--- src/rtl/gb_host_master.sv ---
// gb_host_master: converts a valid/ready command stream into single-cycle
// ghostbus write/read strobes and returns one response per beat on a
// valid/ready response stream. Reads honour the fixed READ_DELAY latency.
//
// Optional build macro GB_HOST_MASTER_BURST_EN: cmd_len=N issues N+1 beats
// of the same type at incrementing (wrapping) addresses. Without it cmd_len
// is ignored and every command is a single beat.
//
// Handshake rule (both streams): a transfer happens on a rising gb_clk edge
// where valid && ready are both high; once valid is raised, the payload is
// held stable until that edge, and ready may not depend on the same-cycle
// payload.
//
// dbg_state exposes the FSM state encoding (0=IDLE 1=WRITE 2=READ 3=WAIT
// 4=RESP) for external checkers.

module gb_host_master #(
  parameter int AW         = 24,
  parameter int DW         = 32,
  parameter int READ_DELAY = 3
) (
  input  logic          gb_clk,
  input  logic          gb_rst_n,
  input  logic          cmd_valid,
  output logic          cmd_ready,
  input  logic          cmd_write,
  input  logic [AW-1:0] cmd_addr,
  input  logic [DW-1:0] cmd_wdata,
  input  logic [7:0]    cmd_len,
  output logic          rsp_valid,
  input  logic          rsp_ready,
  output logic          rsp_write,
  output logic [AW-1:0] rsp_addr,
  output logic [DW-1:0] rsp_rdata,
  output logic [AW-1:0] gb_addr,
  output logic [DW-1:0] gb_wdata,
  output logic          gb_wen,
  output logic          gb_rstb,
  input  logic [DW-1:0] gb_rdata,
  output logic          busy,
  output logic [2:0]    dbg_state
);

  generate
    if (READ_DELAY < 1) begin : g_bad_delay
      $error("gb_host_master: READ_DELAY must be >= 1");
    end
  endgenerate

  localparam int CW = $clog2(READ_DELAY + 1);

  typedef enum logic [2:0] {
    S_IDLE  = 3'd0,
    S_WRITE = 3'd1,
    S_READ  = 3'd2,
    S_WAIT  = 3'd3,
    S_RESP  = 3'd4
  } state_t;

  state_t        state, state_nxt;
  logic [AW-1:0] addr_q;
  logic [DW-1:0] wdata_q;
  logic          wr_q;
  logic [DW-1:0] rdata_q;
  logic [CW-1:0] cnt_q;
  logic          cmd_ready_q;
  logic          accept;
  logic          rsp_hs;
  logic          last_beat;

  assign accept = cmd_valid && cmd_ready_q;
  assign rsp_hs = (state == S_RESP) && rsp_ready;

`ifdef GB_HOST_MASTER_BURST_EN
  logic [7:0] beats_q;
  assign last_beat = (beats_q == 8'd0);
`else
  logic unused_cmd_len;
  assign unused_cmd_len = ^cmd_len;
  assign last_beat      = 1'b1;
`endif

  // State register
  always_ff @(posedge gb_clk or negedge gb_rst_n) begin
    if (!gb_rst_n) state <= S_IDLE;
    else           state <= state_nxt;
  end

  // Next-state logic
  always_comb begin
    state_nxt = state;
    case (state)
      S_IDLE:  if (accept) state_nxt = cmd_write ? S_WRITE : S_READ;
      S_WRITE: state_nxt = S_RESP;
      S_READ:  state_nxt = S_WAIT;
      S_WAIT:  if (cnt_q == '0) state_nxt = S_RESP;
      S_RESP: begin
        if (rsp_hs) begin
          if (last_beat) state_nxt = S_IDLE;
          else           state_nxt = wr_q ? S_WRITE : S_READ;
        end
      end
      default: state_nxt = S_IDLE;
    endcase
  end

  // Output decode from the registered state
  always_comb begin
    gb_wen    = (state == S_WRITE);
    gb_rstb   = (state == S_READ);
    rsp_valid = (state == S_RESP);
    busy      = (state != S_IDLE);
    dbg_state = state;
  end

  // cmd_ready is registered so it is low out of reset and rises the cycle
  // after the FSM settles back into IDLE
  always_ff @(posedge gb_clk or negedge gb_rst_n) begin
    if (!gb_rst_n) cmd_ready_q <= 1'b0;
    else           cmd_ready_q <= (state_nxt == S_IDLE);
  end

  // Command latch, read-latency counter and response data capture
  always_ff @(posedge gb_clk or negedge gb_rst_n) begin
    if (!gb_rst_n) begin
      addr_q  <= '0;
      wdata_q <= '0;
      wr_q    <= 1'b0;
      rdata_q <= '0;
      cnt_q   <= '0;
`ifdef GB_HOST_MASTER_BURST_EN
      beats_q <= 8'd0;
`endif
    end else begin
      case (state)
        S_IDLE: begin
          if (accept) begin
            addr_q  <= cmd_addr;
            wdata_q <= cmd_write ? cmd_wdata : '0;
            wr_q    <= cmd_write;
`ifdef GB_HOST_MASTER_BURST_EN
            beats_q <= cmd_len;
`endif
          end
        end
        S_WRITE: rdata_q <= '0;
        // Strobe cycle is cycle 0; WAIT cycles 1..READ_DELAY count down to 0
        S_READ:  cnt_q <= CW'(READ_DELAY - 1);
        S_WAIT: begin
          if (cnt_q == '0) rdata_q <= gb_rdata;
          else             cnt_q   <= cnt_q - 1'b1;
        end
        S_RESP: begin
          // Address advances only after the handshake so the response
          // fields stay stable while stalled
          if (rsp_hs && !last_beat) begin
            addr_q <= addr_q + AW'(1);
`ifdef GB_HOST_MASTER_BURST_EN
            beats_q <= beats_q - 8'd1;
`endif
          end
        end
        default: ;
      endcase
    end
  end

  assign cmd_ready = cmd_ready_q;
  assign gb_addr   = addr_q;
  assign gb_wdata  = wdata_q;
  assign rsp_write = wr_q;
  assign rsp_addr  = addr_q;
  assign rsp_rdata = rdata_q;

endmodule

--- config.mk ---
export PLATFORM = ihp-sg13g2
export DESIGN_NAME = gb_host_master
export DESIGN_NICKNAME = d
export VERILOG_FILES = /design/src/rtl/gb_host_master.sv
export SDC_FILE = /design/constraint.sdc
export NUM_CORES = 1
export LEC_CHECK = 0
export BUFFER_PORTS_ARGS = -buffer_cell sg13g2_buf_2
export CORE_MARGIN = 18
export CORE_UTILIZATION = 33
export DETAILED_ROUTE_END_ITERATION = 8
export PLACE_DENSITY_LB_ADDON = 0.25
export SYNTH_ARGS = -nofsm -noshare
export SYNTH_HDL_FRONTEND = slang
export SYNTH_SLANG_ARGS = --single-unit
--- constraint.sdc ---
create_clock -name gb_clk -period 1.2 [get_ports gb_clk]
set_input_delay 0.06 -clock gb_clk [delete_from_list [all_inputs] [get_ports gb_clk]]
set_output_delay 0.06 -clock gb_clk [all_outputs]
set_load 0.05 [all_outputs]
======== After elaboration in Yosys (flattened, before gate mapping) ========
Index checks and enable logic that the tools add are counted.
Widths: inputs -> output; s select.
storage, ports and cells
  register bits ........................... 95
  bits in latches ......................... 0
  RAM bits ................................ 0
  memory bits (read-only) ................. 0
  input port bits ......................... 101
  output and inout bits ................... 121
  word-level logic and storage cells ...... 35
  memories ................................ 0
operators by class
  $add $sub $neg .......................... 1
  multiply operators ...................... 0
  divide/modulo/power cells ............... 0
  $lt $le $gt $ge ......................... 0
  equality and inequality tests ........... 6
  shift-type cells ........................ 0
  muxes and demuxes ....................... 10
  bitwise operators ....................... 0
  reduce and logical (&&, ||, !) cells .... 11
operators by type and width
  operator             number
  $mux 32              2
  $pmux 32 s2          1
  $pmux 3 s5           1
  $mux 3               3
  $eq 3x2->1 const B   2
  $logic_not 3->1      2
  $reduce_and 2->1     3
  $mux 2               2
  $ne 2x2->1 const B   2
  $pmux 2 s2           1
  $reduce_bool 2->1    2
  $eq 3x1->1 const B   1
  $eq 3x3->1 const B   1
  $reduce_bool 3->1    1
  $logic_and 1x1->1    2
  $logic_not 2->1      1
  $sub 2x1->2 const B  1

======== Depth between registers and ports, before layout ========
Gate-level depths: netlist of run 1.
  depth in word-level cells ............... 5
  gate-level depth with buffers ........... 6
  gate-level depth less buffers ........... 3

======== Worst setup path before layout of run 1 ========
No wires, ideal clock.
  path kind ............................... register -> register
  start ................................... reg state[1] (netlist: dbg_state[1])
  end ..................................... reg cnt_q[1]
  data arrival time ....................... 1177 ps
  required time ........................... 1079 ps
  path slack .............................. -98 ps
  cell stages (with the launch flop) ...... 6
  path buffers ............................ 2
  cell sequence ........................... dfrbpq_1 nand2b_1 buf_2 buf_2 nor2_1 nand2b_1
on the way
  cells in the longest elaborated chain, start to end .. 3
  elaborated cells between the ends (all ways) .. 6
  those cells by class .................... eq/ne (3); mux (1); reduce/logical (2)
ends and longest elaborated chain
  what                         line  RTL
  start: declaration           60    state_t state, state_nxt;
  start signal: assignment     86    else state <= state_nxt;
  $eq 3x2->1 (*)               --
  named net gb_rstb            38    output logic gb_rstb,
  $reduce_bool 2->1 (no line)  --
  $reduce_and 2->1 (no line)   --
  end signal: assignment       148   S_READ: cnt_q <= CW'(READ_DELAY - 1);
  end signal: assignment       151   else cnt_q <= cnt_q - 1'b1;
  end: declaration             65    logic [CW-1:0] cnt_q;
The timed path passes the listed nets; every way through them passes the cells marked *.
A chain may end at the register's enable or synchronous reset.

======== Worst setup path after layout of run 1 ========
  start ................................... reg state[1] (netlist: dbg_state[1])
  end ..................................... reg addr_q[4] (netlist: gb_addr[4])
on the way
  cells in the longest elaborated chain, start to end .. 2
ends and longest elaborated chain
  what                        line  RTL
  $logic_not 3->1             135   case (state)
  $reduce_and 2->1 (no line)  --
  end signal: assignment      138   addr_q <= cmd_addr;
  end signal: assignment      157   addr_q <= addr_q + AW'(1);
  end: declaration            61    logic [AW-1:0] addr_q;
Every way passes these cells.

==> impl_summary.txt, run 1 <==
----------------------------------------------------
[Yosys]
  Synthesized instance count ... 357
  Synth Cell Area ... 7780 sq um
  Portion of netlist area occupied by mux cells ... 13.4%
  Predominant post-synthesis flop cell ... sg13g2_dfrbpq_1
  Xor/xnor share of the synthesized area ... 0%
  Post-synthesis cell type count ... 25
  Flip-flop and latch count after synthesis ... 95
  Count of synthesis-stage warnings from yosys ... 1
  Mapped Nets ... 458
  Share of synthesized area occupied by flip-flops and latches ... 59.8%
  Dominant combinational cell family by area after synthesis ... multiplexers
  Mean cell area of the mapped netlist ... 21.8 sq um
  Post-synthesis compound-gate area fraction ... 5.97%
  Fraction of the mapped netlist area in simple logic gates ... 10.4%

[Power and ir drop]
  VDD IR max ... 16300 uV
  Cell Pwr Density ... 1480 nW/um^2
  Leakage ... 0.836 uW
  Clk pwr share ... 17.3%
  Switching power total ... 6030 uW
  Proportion of total power due to net switching ... 36.0%
  Comb power frac ... 41.1%
  Seq pwr share ... 41.6%
  P_int ... 10700 uW

[GRT]
  Overall fraction of global-route tracks in use ... 6.78%
  Antenna violations before repair ... 0
  Number of global-route vias before repair ... 3781
  Total grt overflow ... 0
  Largest net degree at the start of global routing ... 17
  Wire length of the first global-routing pass ... 27.2 mm

[Critical path]
  Largest stage delay on the critical path ... 0.23 ns
  Slowest-stage cell, CP ... sg13g2_dfrbpq_1
  Critical-path cell list ... nor3_2 > and3_2 > buf_8 > buf_2 > mux2_2
  Critical path class ... register to register
  Data arrival time of the critical path ... 1.29 ns
  Startpoint types ... register
  Kind of capture point of the worst setup path ... register
  CP Max Fanout ... 8
  Critical Path RT ... 1.38 ns

[Placement]
  Final Wtd Congestion ... 0.555
  Port Buffers ... 213
  Dpl hpwl ... 14.6 mm

[Clocking]
  Max Root-Sink Buffers ... 2
  Total CTS buffers ... 17
  Clock sinks ... 95
  CTS root buffer ... sg13g2_buf_8
  CTS H-Tree Depth ... 4
  Clock-pin slew on the worst setup and hold paths ... 0.03 ns
  Clock latency at the later pin of the worst-skew pair ... 0.30 ns
  TritonCTS clock tree ... done

[Die]
  Starting density of the core ... 33.6%
  Num ports ... 222
  Core area ... 23200 sq um
  Num tapcells ... 0
  Die Span Y ... 190 um
  Number of standard-cell rows in the floorplan ... 40
  Die Outline Area ... 35900 sq um
  Chip width ... 190 um

[STA]
  Final min period ... 1.11 ns
  Transition time at the pin with the least slew margin ... 0.238 ns
  Number of slew-limit violations in the final report ... 0
  Top achievable clock speed ... 899 MHz
  Count of endpoints failing setup in the final report ... 0
  Post-route fraction of the period consumed by the critical path ... 92.7%
  Worst Clk Skew ... 0.00526 ns
  Setup TNS ... 0 ns
  Final hold violation count ... 0
  Worst slew margin relative to its limit ... 90.5%
  Setup repair after global routing missed its margin ... no
  Pins over their fanout limit ... 1

[Finish]
  Antenna Diode Count ... 0
  Area delta synth->final ... 45.2%
  Share of the core filled with cells ... 48.8%
  Layout cell share with drive strength beyond 1 ... 39.5%
  Number of nets in the layout ... 757

[Route]
  DRC marker count from the first detailed-route iteration ... 120
  Detail-routed via count per cell ... 5.29
  Vias ... 3462
  Routed WL ... 18.5 mm
  Drt pass-1 iters ... 4
  Count of unresolved DRC violations after routing ... 0
  Average wire per standard cell ... 28.3 um
  Remaining antenna violation count after routing ... 0

[Hold path]
  Tightest Hold Check Type ... input pin to async pin

[Status]
  Run status ... finished, violations left
  Violated checks ... fanout limit

[Flow run]
  Max_cap viols ... 0

----------------------------------------------------
[cells in the mapped netlist, drive strengths merged, types with 3 or more instances]
library cell,n,area share [%]
buf,48,7.5
mux2,57,13
and2,33,3.8
nor3,3,0.44
dfrbpq,95,60
a21o,33,5.4
inv,36,2.5
nand2b,3,0.35
nor4,32,4.5
o21ai,5,0.58
[metrics by stage]
step	power [uW]	worst slack, ns	hold WS [ns]	cells	instance area [sq um]
2_1_floorplan	11900	0.0758	0.157	357	7790
3_3_place_gp	13800	0.0946	0.251	579	9620
3_5_place_dp	13900	0.0830	0.251	580	9630
4_1_cts	16900	0.0723	0.00140	655	11300
5_1_grt	17400	0.0145	0.00310	655	11300
6_report	16800	0.0882	0.0127	655	11300
[sequential cells by signal, indices dropped and copies added, names as in the netlist]
name and count:
cmd_ready 1, cnt_q 2, dbg_state 3, gb_addr 24
gb_wdata 32, rsp_rdata 32, rsp_write 1
[power groups by stage]
stage	sequential (uW)	clock (uW)	combinational, uW
after floorplan	9250	0	2690
after global placement	7000	0	6780
after detailed placement	7010	0	6840
after CTS	6990	2980	6960
after global routing	7100	3100	7220
final	6960	2900	6890
[worst paths after layout]
check                             startpoint            end  slack [ns]  cells past startpoint
worst min-delay path                gb_rst_n   gb_wdata[20]        0.01                      1
worst max register to register  dbg_state[1]     gb_addr[4]        0.09                      5
worst min register to register  rsp_rdata[9]   rsp_rdata[9]        0.31                      1
min in group gb_clk             gb_rdata[23]  rsp_rdata[23]        0.02                      4
max in group asynchronous           gb_rst_n    gb_addr[11]        0.66                      4
worst max-delay path            dbg_state[1]     gb_addr[4]        0.09                      5
[metal layers]
layer,track usage (%),routed length [um],part of all wire (%)
Metal5,0,0,0
Metal4,0,76,0.41
Metal3,11.0,8330,45
Metal2,16.8,10100,55
[critical path, delay by kind of cell (launching register included)]
kind	cells	cell delay (ns)
multiplexers	1	0.20
flip-flops	1	0.23
AND/OR/NAND/NOR	2	0.32
buffers and inverters	2	0.23
[layout make-up]
type	instances	area, sq um
Fill cell	1321	11800
Sequential cell	95	4650
Timing Repair Buffer	330	3380
Multi-Input combinational cell	176	2320
Clock buffer	17	749
Inverter	36	196
Clock inverter	1	5.44
[timing repair]
action	4_1_cts	5_1_grt
hold endpoints to repair	56	0
gates resized for setup	0	0
setup buffers	1	0
hold buffers	56	0
endpoints found under the setup margin	1	0
[kinds of logic after synthesis]
| kind of cell | count (synthesis) |
|---|---|
| AOI/OAI and AO/OA | 38 |
| and+or+nand+nor | 81 |
| muxes | 57 |
| buffers and inverters | 86 |
| DFF | 95 |
[cells in the final DEF (no fill, tap or decap)]
master / Yosys / final
sg13g2_nor3_2: 1 / 1
sg13g2_nor3_1: 2 / 2
sg13g2_nand3b_1: 2 / 2
sg13g2_buf_8: 1 / 3
sg13g2_inv_1: 36 / 37
sg13g2_nand2_1: 1 / 1
sg13g2_mux2_2: 6 / 6
sg13g2_buf_4: 2 / 4
sg13g2_nor4_1: 32 / 32
sg13g2_o21ai_1: 5 / 5
sg13g2_nor2_2: 0 / 1
sg13g2_and3_1: 1 / 1
sg13g2_mux2_1: 51 / 51
sg13g2_buf_1: 31 / 41
sg13g2_nor2_1: 2 / 1
sg13g2_and3_2: 1 / 1
sg13g2_or2_1: 1 / 1
sg13g2_buf_2: 9 / 227
sg13g2_nand3_1: 1 / 1
sg13g2_nand2b_1: 3 / 3
sg13g2_nor2b_1: 1 / 1
sg13g2_dfrbpq_1: 95 / 95
sg13g2_and2_1: 33 / 33
sg13g2_dlygate4sd3_1: 0 / 56
sg13g2_a21o_1: 33 / 33
sg13g2_buf_16: 5 / 16
(Power assumes the default switching activity.)
==> run 2: changes to the inputs <==
Settings changed: CORE_MARGIN 18 to 20, PLACE_DENSITY set to 0.64, PLACE_DENSITY_LB_ADDON 0.25 to not set.
==> impl_summary.txt, run 2 (synthesized netlist as in run 1, its figures left out) <==
----------------------------------------------------
[STA]
  Worst Clk Skew ... 0.00195 ns (was 0.00526 ns)
  Final min period ... 1.12 ns (was 1.11 ns)
  Top achievable clock speed ... 893 MHz (was 899 MHz)
  Worst slew margin relative to its limit ... 91.0% (was 90.5%)
  Transition time at the pin with the least slew margin ... 0.226 ns (was 0.238 ns)
  Setup TNS ... 0 ns (unchanged)
  Final Hold Slack ... 0.00884 ns (was 0.0127 ns)
  Post-route fraction of the period consumed by the critical path ... 93.3% (was 92.7%)
  Final hold violation count ... 0 (unchanged)
  Pins over their fanout limit ... 1 (unchanged)
  Count of endpoints failing setup in the final report ... 0 (unchanged)
  Setup repair after global routing missed its margin ... no (unchanged)
  Number of slew-limit violations in the final report ... 0 (unchanged)

[Power and ir drop]
  Leakage ... 0.807 uW (was 0.836 uW)
  Post-route total power ... 16900 uW (was 16800 uW)
  VDD IR max ... 8340 uV (was 16300 uV)
  Cell Pwr Density ... 1510 nW/um^2 (was 1480 nW/um^2)

[Route]
  Count of unresolved DRC violations after routing ... 0 (unchanged)
  Vias ... 3459 (was 3462)
  Average wire per standard cell ... 29.5 um (was 28.3 um)
  Routed WL ... 19.0 mm (was 18.5 mm)
  DRC marker count from the first detailed-route iteration ... 149 (was 120)
  Detail-routed via count per cell ... 5.37 (was 5.29)
  Drt pass-1 iters ... 4 (unchanged)
  Remaining antenna violation count after routing ... 0 (unchanged)

[GRT]
  Overall fraction of global-route tracks in use ... 6.63% (was 6.78%)
  Wire length of the first global-routing pass ... 27.8 mm (was 27.2 mm)
  Number of global-route vias before repair ... 3881 (was 3781)
  Largest net degree at the start of global routing ... 17 (unchanged)
  Antenna violations before repair ... 0 (unchanged)
  Total grt overflow ... 0 (unchanged)

[Critical path]
  Worst setup startpoint ... dbg_state[0] (was dbg_state[1])
  Critical Path RT ... 1.37 ns (was 1.38 ns)
  Buffering stage count on the worst path with inverters included ... 2 (unchanged)
  Startpoint types ... register (unchanged)
  Data arrival time of the critical path ... 1.29 ns (about the same)
  Critical path class ... register to register (unchanged)
  Delay-heaviest family, CP ... simple AND/OR/NAND/NOR gates (unchanged)
  Reg2Reg Launch Point ... dbg_state[0] (was dbg_state[1])
  Largest stage delay on the critical path ... 0.29 ns (was 0.23 ns)
  Kind of capture point of the worst setup path ... register (unchanged)
  CP Max Fanout ... 7 (was 8)
  Critical-path cell list ... nor3_2 > and3_2 > buf_8 > buf_2 > mux2_1 (was nor3_2 > and3_2 > buf_8 > buf_2 > mux2_2)
  Slowest-stage cell, CP ... sg13g2_and3_2 (was sg13g2_dfrbpq_1)

[Clocking]
  CTS root buffer ... sg13g2_buf_8 (unchanged)
  TritonCTS clock tree ... done (unchanged)
  Max Root-Sink Buffers ... 2 (unchanged)
  Clock-pin slew on the worst setup and hold paths ... 0.03 ns (about the same)
  CTS H-Tree Depth ... 4 (unchanged)
  Clock sinks ... 95 (unchanged)
  Clock latency at the later pin of the worst-skew pair ... 0.29 ns (was 0.30 ns)
  Total CTS buffers ... 17 (unchanged)

[Finish]
  Layout cell share with drive strength beyond 1 ... 40.7% (was 39.5%)
  Share of the core filled with cells ... 49.6% (was 48.8%)
  Flip-flop and latch area ... 4650 sq um (unchanged)
  Number of nets in the layout ... 746 (was 757)
  Antenna Diode Count ... 0 (unchanged)
  Area delta synth->final ... 44.0% (was 45.2%)
  Post-route cell area ... 11200 sq um (was 11300 sq um)
  Commonest cells after routing, fill and taps aside ... sg13g2_buf_2, sg13g2_dfrbpq_1, sg13g2_mux2_1 (was sg13g2_buf_2, sg13g2_dfrbpq_1, sg13g2_dlygate4sd3_1)
  Most common library cell in the layout ignoring fill and taps ... sg13g2_buf_2 (unchanged)
  Total of fill cells in the finished design ... 1268 (was 1321)
  Multi-input gate area ... 2350 sq um (was 2320 sq um)

[Die]
  Starting density of the core ... 34.5% (was 33.6%)
  Die Span Y ... 194 um (was 190 um)
  Num ports ... 222 (unchanged)
  Die Outline Area ... 37500 sq um (was 35900 sq um)
  Chip width ... 194 um (was 190 um)
  Num tapcells ... 0 (unchanged)
  Number of standard-cell rows in the floorplan ... 39 (was 40)
  Core area ... 22600 sq um (was 23200 sq um)

[Status]
  Violated checks ... fanout limit (unchanged)
  Run status ... finished, violations left (unchanged)

[Hold path]
  Launch instance of the worst min-delay path ... gb_rdata[15]
  Tightest Hold Check Type ... input pin to register (was input pin to async pin)

[Placement]
  Placed inst area ... 9690 sq um (was 9630 sq um)
  Final Wtd Congestion ... 0.584 (was 0.555)
  Dpl hpwl ... 15.1 mm (was 14.6 mm)
  Port Buffers ... 213 (unchanged)

[Flow run]
  Max_cap viols ... 0 (unchanged)

----------------------------------------------------
-- run 2: layout make-up --
cell class / count / share of cell area, %
Inverter: 36 / 1.75
Timing Repair Buffer: 319 / 29.0
Multi-Input combinational cell: 176 / 21.0
Clock buffer: 17 / 6.69
Sequential cell: 95 / 41.5
Clock inverter: 1 / 0.0486
-- run 2: path summary, 6_finish.rpt --
check,endpoint,slack [ns],depth (start not counted)
worst max-delay path,gb_addr[6],0.08,5
worst min-delay path,rsp_rdata[15],0.009,4
worst max register to register,gb_addr[6],0.08,5
worst min register to register,rsp_rdata[4],0.31,1
max in group asynchronous,gb_wdata[8],0.58,4
min in group asynchronous,gb_wdata[25],0.05,1
-- run 2: tightest hold or removal path, stage by stage --
cell and delay, ns:
sg13g2_buf_2 0.06, sg13g2_inv_1 0.03, sg13g2_nor4_1 0.04, sg13g2_a21o_1 0.08
-- run 2: repair_timing --
action / in CTS / in global routing
endpoints found under the hold margin: 44 / 0
hold buffers: 44 / 0
gates resized for setup: 0 / 7
setup buffers: 0 / 0
setup endpoints to repair: 0 / 10
-- run 2: stage by stage --
step                std cells  worst slack, ns
finish                    644           0.0807
floorplan                 357           0.0758
detailed placement        582           0.0617
global route              644          0.00404
global placement          580           0.0992
CTS                       644           0.0114
-- run 2: where the power goes --
group,internal [uW],switching (uW)
sequential,6390,561
clock,1990,919
combinational,2400,4630
-- run 2: per-layer routing --
| metal | wire length [um] | track usage [%] | vias up |
|---|---|---|---|
| Metal3 | 8360 | 10.7 | 39 |
| Metal5 | 3 | 0 | - |
| Metal1 | - | - | 1832 |
| Metal4 | 220 | 0 | 2 |
| Metal2 | 10400 | 16.4 | 1586 |
==> run 3: changes to the inputs <==
Settings changed: CORE_UTILIZATION 33 to 40, PLACE_DENSITY 0.64 to 0.74.
==> impl_summary.txt, run 3 (synthesized netlist as in run 1, its figures left out) <==
----------------------------------------------------
[GRT]
  Antenna violations before repair ... 0 (unchanged)
  Number of global-route vias before repair ... 3784 (was 3881)
  Overall fraction of global-route tracks in use ... 8.14% (was 6.63%)
  Largest net degree at the start of global routing ... 17 (unchanged)
  Wire length of the first global-routing pass ... 28.5 mm (was 27.8 mm)
  Total grt overflow ... 0 (unchanged)

[Die]
  Num ports ... 222 (unchanged)
  Starting density of the core ... 41.1% (was 34.5%)
  Core area ... 18900 sq um (was 22600 sq um)
  Die Outline Area ... 32200 sq um (was 37500 sq um)
  Number of standard-cell rows in the floorplan ... 36 (was 39)
  Chip width ... 179 um (was 194 um)
  Die Span Y ... 179 um (was 194 um)
  Num tapcells ... 0 (unchanged)

[Route]
  Metal3 routed wirelength ... 8.50 mm (was 8.36 mm)
  Vias ... 3532 (was 3459)
  Routed wl Metal4 ... 423 um (was 220 um)
  Routed WL ... 19.7 mm (was 19.0 mm)
  Detail-routed via count per cell ... 5.43 (was 5.37)
  Count of unresolved DRC violations after routing ... 0 (unchanged)
  Remaining antenna violation count after routing ... 0 (unchanged)
  Routed length on Metal2 ... 10.8 mm (was 10.4 mm)
  DRC marker count from the first detailed-route iteration ... 146 (was 149)
  Average wire per standard cell ... 30.2 um (was 29.5 um)
  Drt pass-1 iters ... 4 (unchanged)

[Finish]
  Area delta synth->final ... 44.5% (was 44.0%)
  Number of nets in the layout ... 753 (was 746)
  Layout cell share with drive strength beyond 1 ... 39.8% (was 40.7%)
  Non-filler cells, final ... 651 (was 644)
  Commonest cells after routing, fill and taps aside ... sg13g2_buf_2, sg13g2_dfrbpq_1, sg13g2_dlygate4sd3_1 (was sg13g2_buf_2, sg13g2_dfrbpq_1, sg13g2_mux2_1)
  Most common library cell in the layout ignoring fill and taps ... sg13g2_buf_2 (unchanged)
  Antenna Diode Count ... 0 (unchanged)

[STA]
  Top achievable clock speed ... 894 MHz (was 893 MHz)
  Final min period ... 1.12 ns (about the same)
  Post-route fraction of the period consumed by the critical path ... 93.2% (was 93.3%)
  Count of endpoints failing setup in the final report ... 0 (unchanged)
  Final hold violation count ... 0 (unchanged)
  Number of slew-limit violations in the final report ... 0 (unchanged)
  Pins over their fanout limit ... 1 (unchanged)
  Worst slew margin relative to its limit ... 90.5% (was 91.0%)
  Setup TNS ... 0 ns (unchanged)
  Worst Clk Skew ... 0.0104 ns (was 0.00195 ns)
  Transition time at the pin with the least slew margin ... 0.239 ns (was 0.226 ns)

[Clocking]
  Clock-pin slew on the worst setup and hold paths ... 0.03 ns (about the same)
  Post-CTS setup buffers ... 0 (unchanged)
  Clock sinks ... 95 (unchanged)
  TritonCTS clock tree ... done (unchanged)
  CTS root buffer ... sg13g2_buf_8 (unchanged)
  CTS H-Tree Depth ... 4 (unchanged)
  Max Root-Sink Buffers ... 2 (unchanged)
  Clock latency at the later pin of the worst-skew pair ... 0.30 ns (was 0.29 ns)
  Total CTS buffers ... 17 (unchanged)

[Placement]
  Port Buffers ... 213 (unchanged)
  Final Wtd Congestion ... 0.602 (was 0.584)
  Dpl hpwl ... 15.1 mm (about the same)
  Placed cells ... 581 (was 582)

[Power and ir drop]
  Cell Pwr Density ... 1500 nW/um^2 (was 1510 nW/um^2)
  VDD IR max ... 12300 uV (was 8340 uV)
  Leakage ... 0.589 uW (was 0.807 uW)

[Critical path]
  CP Max Fanout ... 6 (was 7)
  Critical path class ... register to primary output (was register to register)
  Startpoint types ... register (unchanged)
  Kind of capture point of the worst setup path ... primary output (was register)
  Data arrival time of the critical path ... 1.06 ns (was 1.29 ns)
  Critical Path RT ... 1.14 ns (was 1.37 ns)

[Hold path]
  Tightest Hold Check Type ... input pin to register (unchanged)

[Status]
  Run status ... finished, violations left (unchanged)
  Violated checks ... fanout limit (unchanged)

[Flow run]
  Max_cap viols ... 0 (unchanged)

----------------------------------------------------
## run 3: cell type report
cell class | count | area (sq um)
clock buffers | 17 | 749
multi-input cells | 176 | 2330
flip-flops and latches | 95 | 4650
inverters | 36 | 196
fillers | 925 | 7690
repair buffers | 326 | 3310
clock inverters | 1 | 5.44
## run 3: worst max-delay path: stages (launching register included)
cell             delay, ns
sg13g2_dfrbpq_1       0.18
sg13g2_buf_1          0.13
sg13g2_nand2b_1       0.09
sg13g2_buf_1          0.13
sg13g2_nor2_2         0.07
sg13g2_buf_2          0.16
## run 3: final timing paths
path	from	end	slack, ns	cells past startpoint
worst min register to register	rsp_rdata[13]	rsp_rdata[13]	0.31	1
worst min-delay path	gb_rdata[20]	rsp_rdata[20]	0.01	4
worst max-delay path	dbg_state[1]	gb_rstb	0.08	5
worst max register to register	dbg_state[2]	gb_addr[2]	0.09	5
max in group asynchronous	gb_rst_n	rsp_rdata[21]	0.71	3
min in group asynchronous	gb_rst_n	gb_wdata[10]	0.09	2
## run 3: stage by stage
| step | setup slack [ns] | power (uW) | hold slack (ns) | utilization [%] | cell area, sq um |
|---|---|---|---|---|---|
| after floorplan | 0.0758 | 11900 | 0.157 | - | 7790 |
| after global routing | -0.00861 | 17400 | 0.00397 | 59.4 | 11300 |
| after global placement | 0.112 | 13700 | 0.249 | 50.9 | 9630 |
| after detailed placement | 0.0870 | 13900 | 0.250 | 50.9 | 9630 |
| after CTS | 0.0684 | 16900 | 0.000296 | 59.3 | 11200 |
| final | 0.0813 | 16800 | 0.0144 | 59.4 | 11300 |
## run 3: report_power, final
group	total, uW	switching [uW]	internal (uW)
Clock	2910	916	2000
Combinational	6950	4630	2310
Sequential	6990	596	6390
## run 3: metal layers
metal,vias up,track usage (%),part of all wire (%)
Metal1,1847,-,-
Metal2,1617,20.8,55
Metal3,68,12.7,43
Metal4,0,0,2.1
Metal5,-,0,0
## run 3: what timing repair did
item / in CTS / in global routing
resized for setup: 0 / 2
setup endpoints to repair: 0 / 4
hold buffers: 52 / 0
endpoints found under the hold margin: 52 / 0
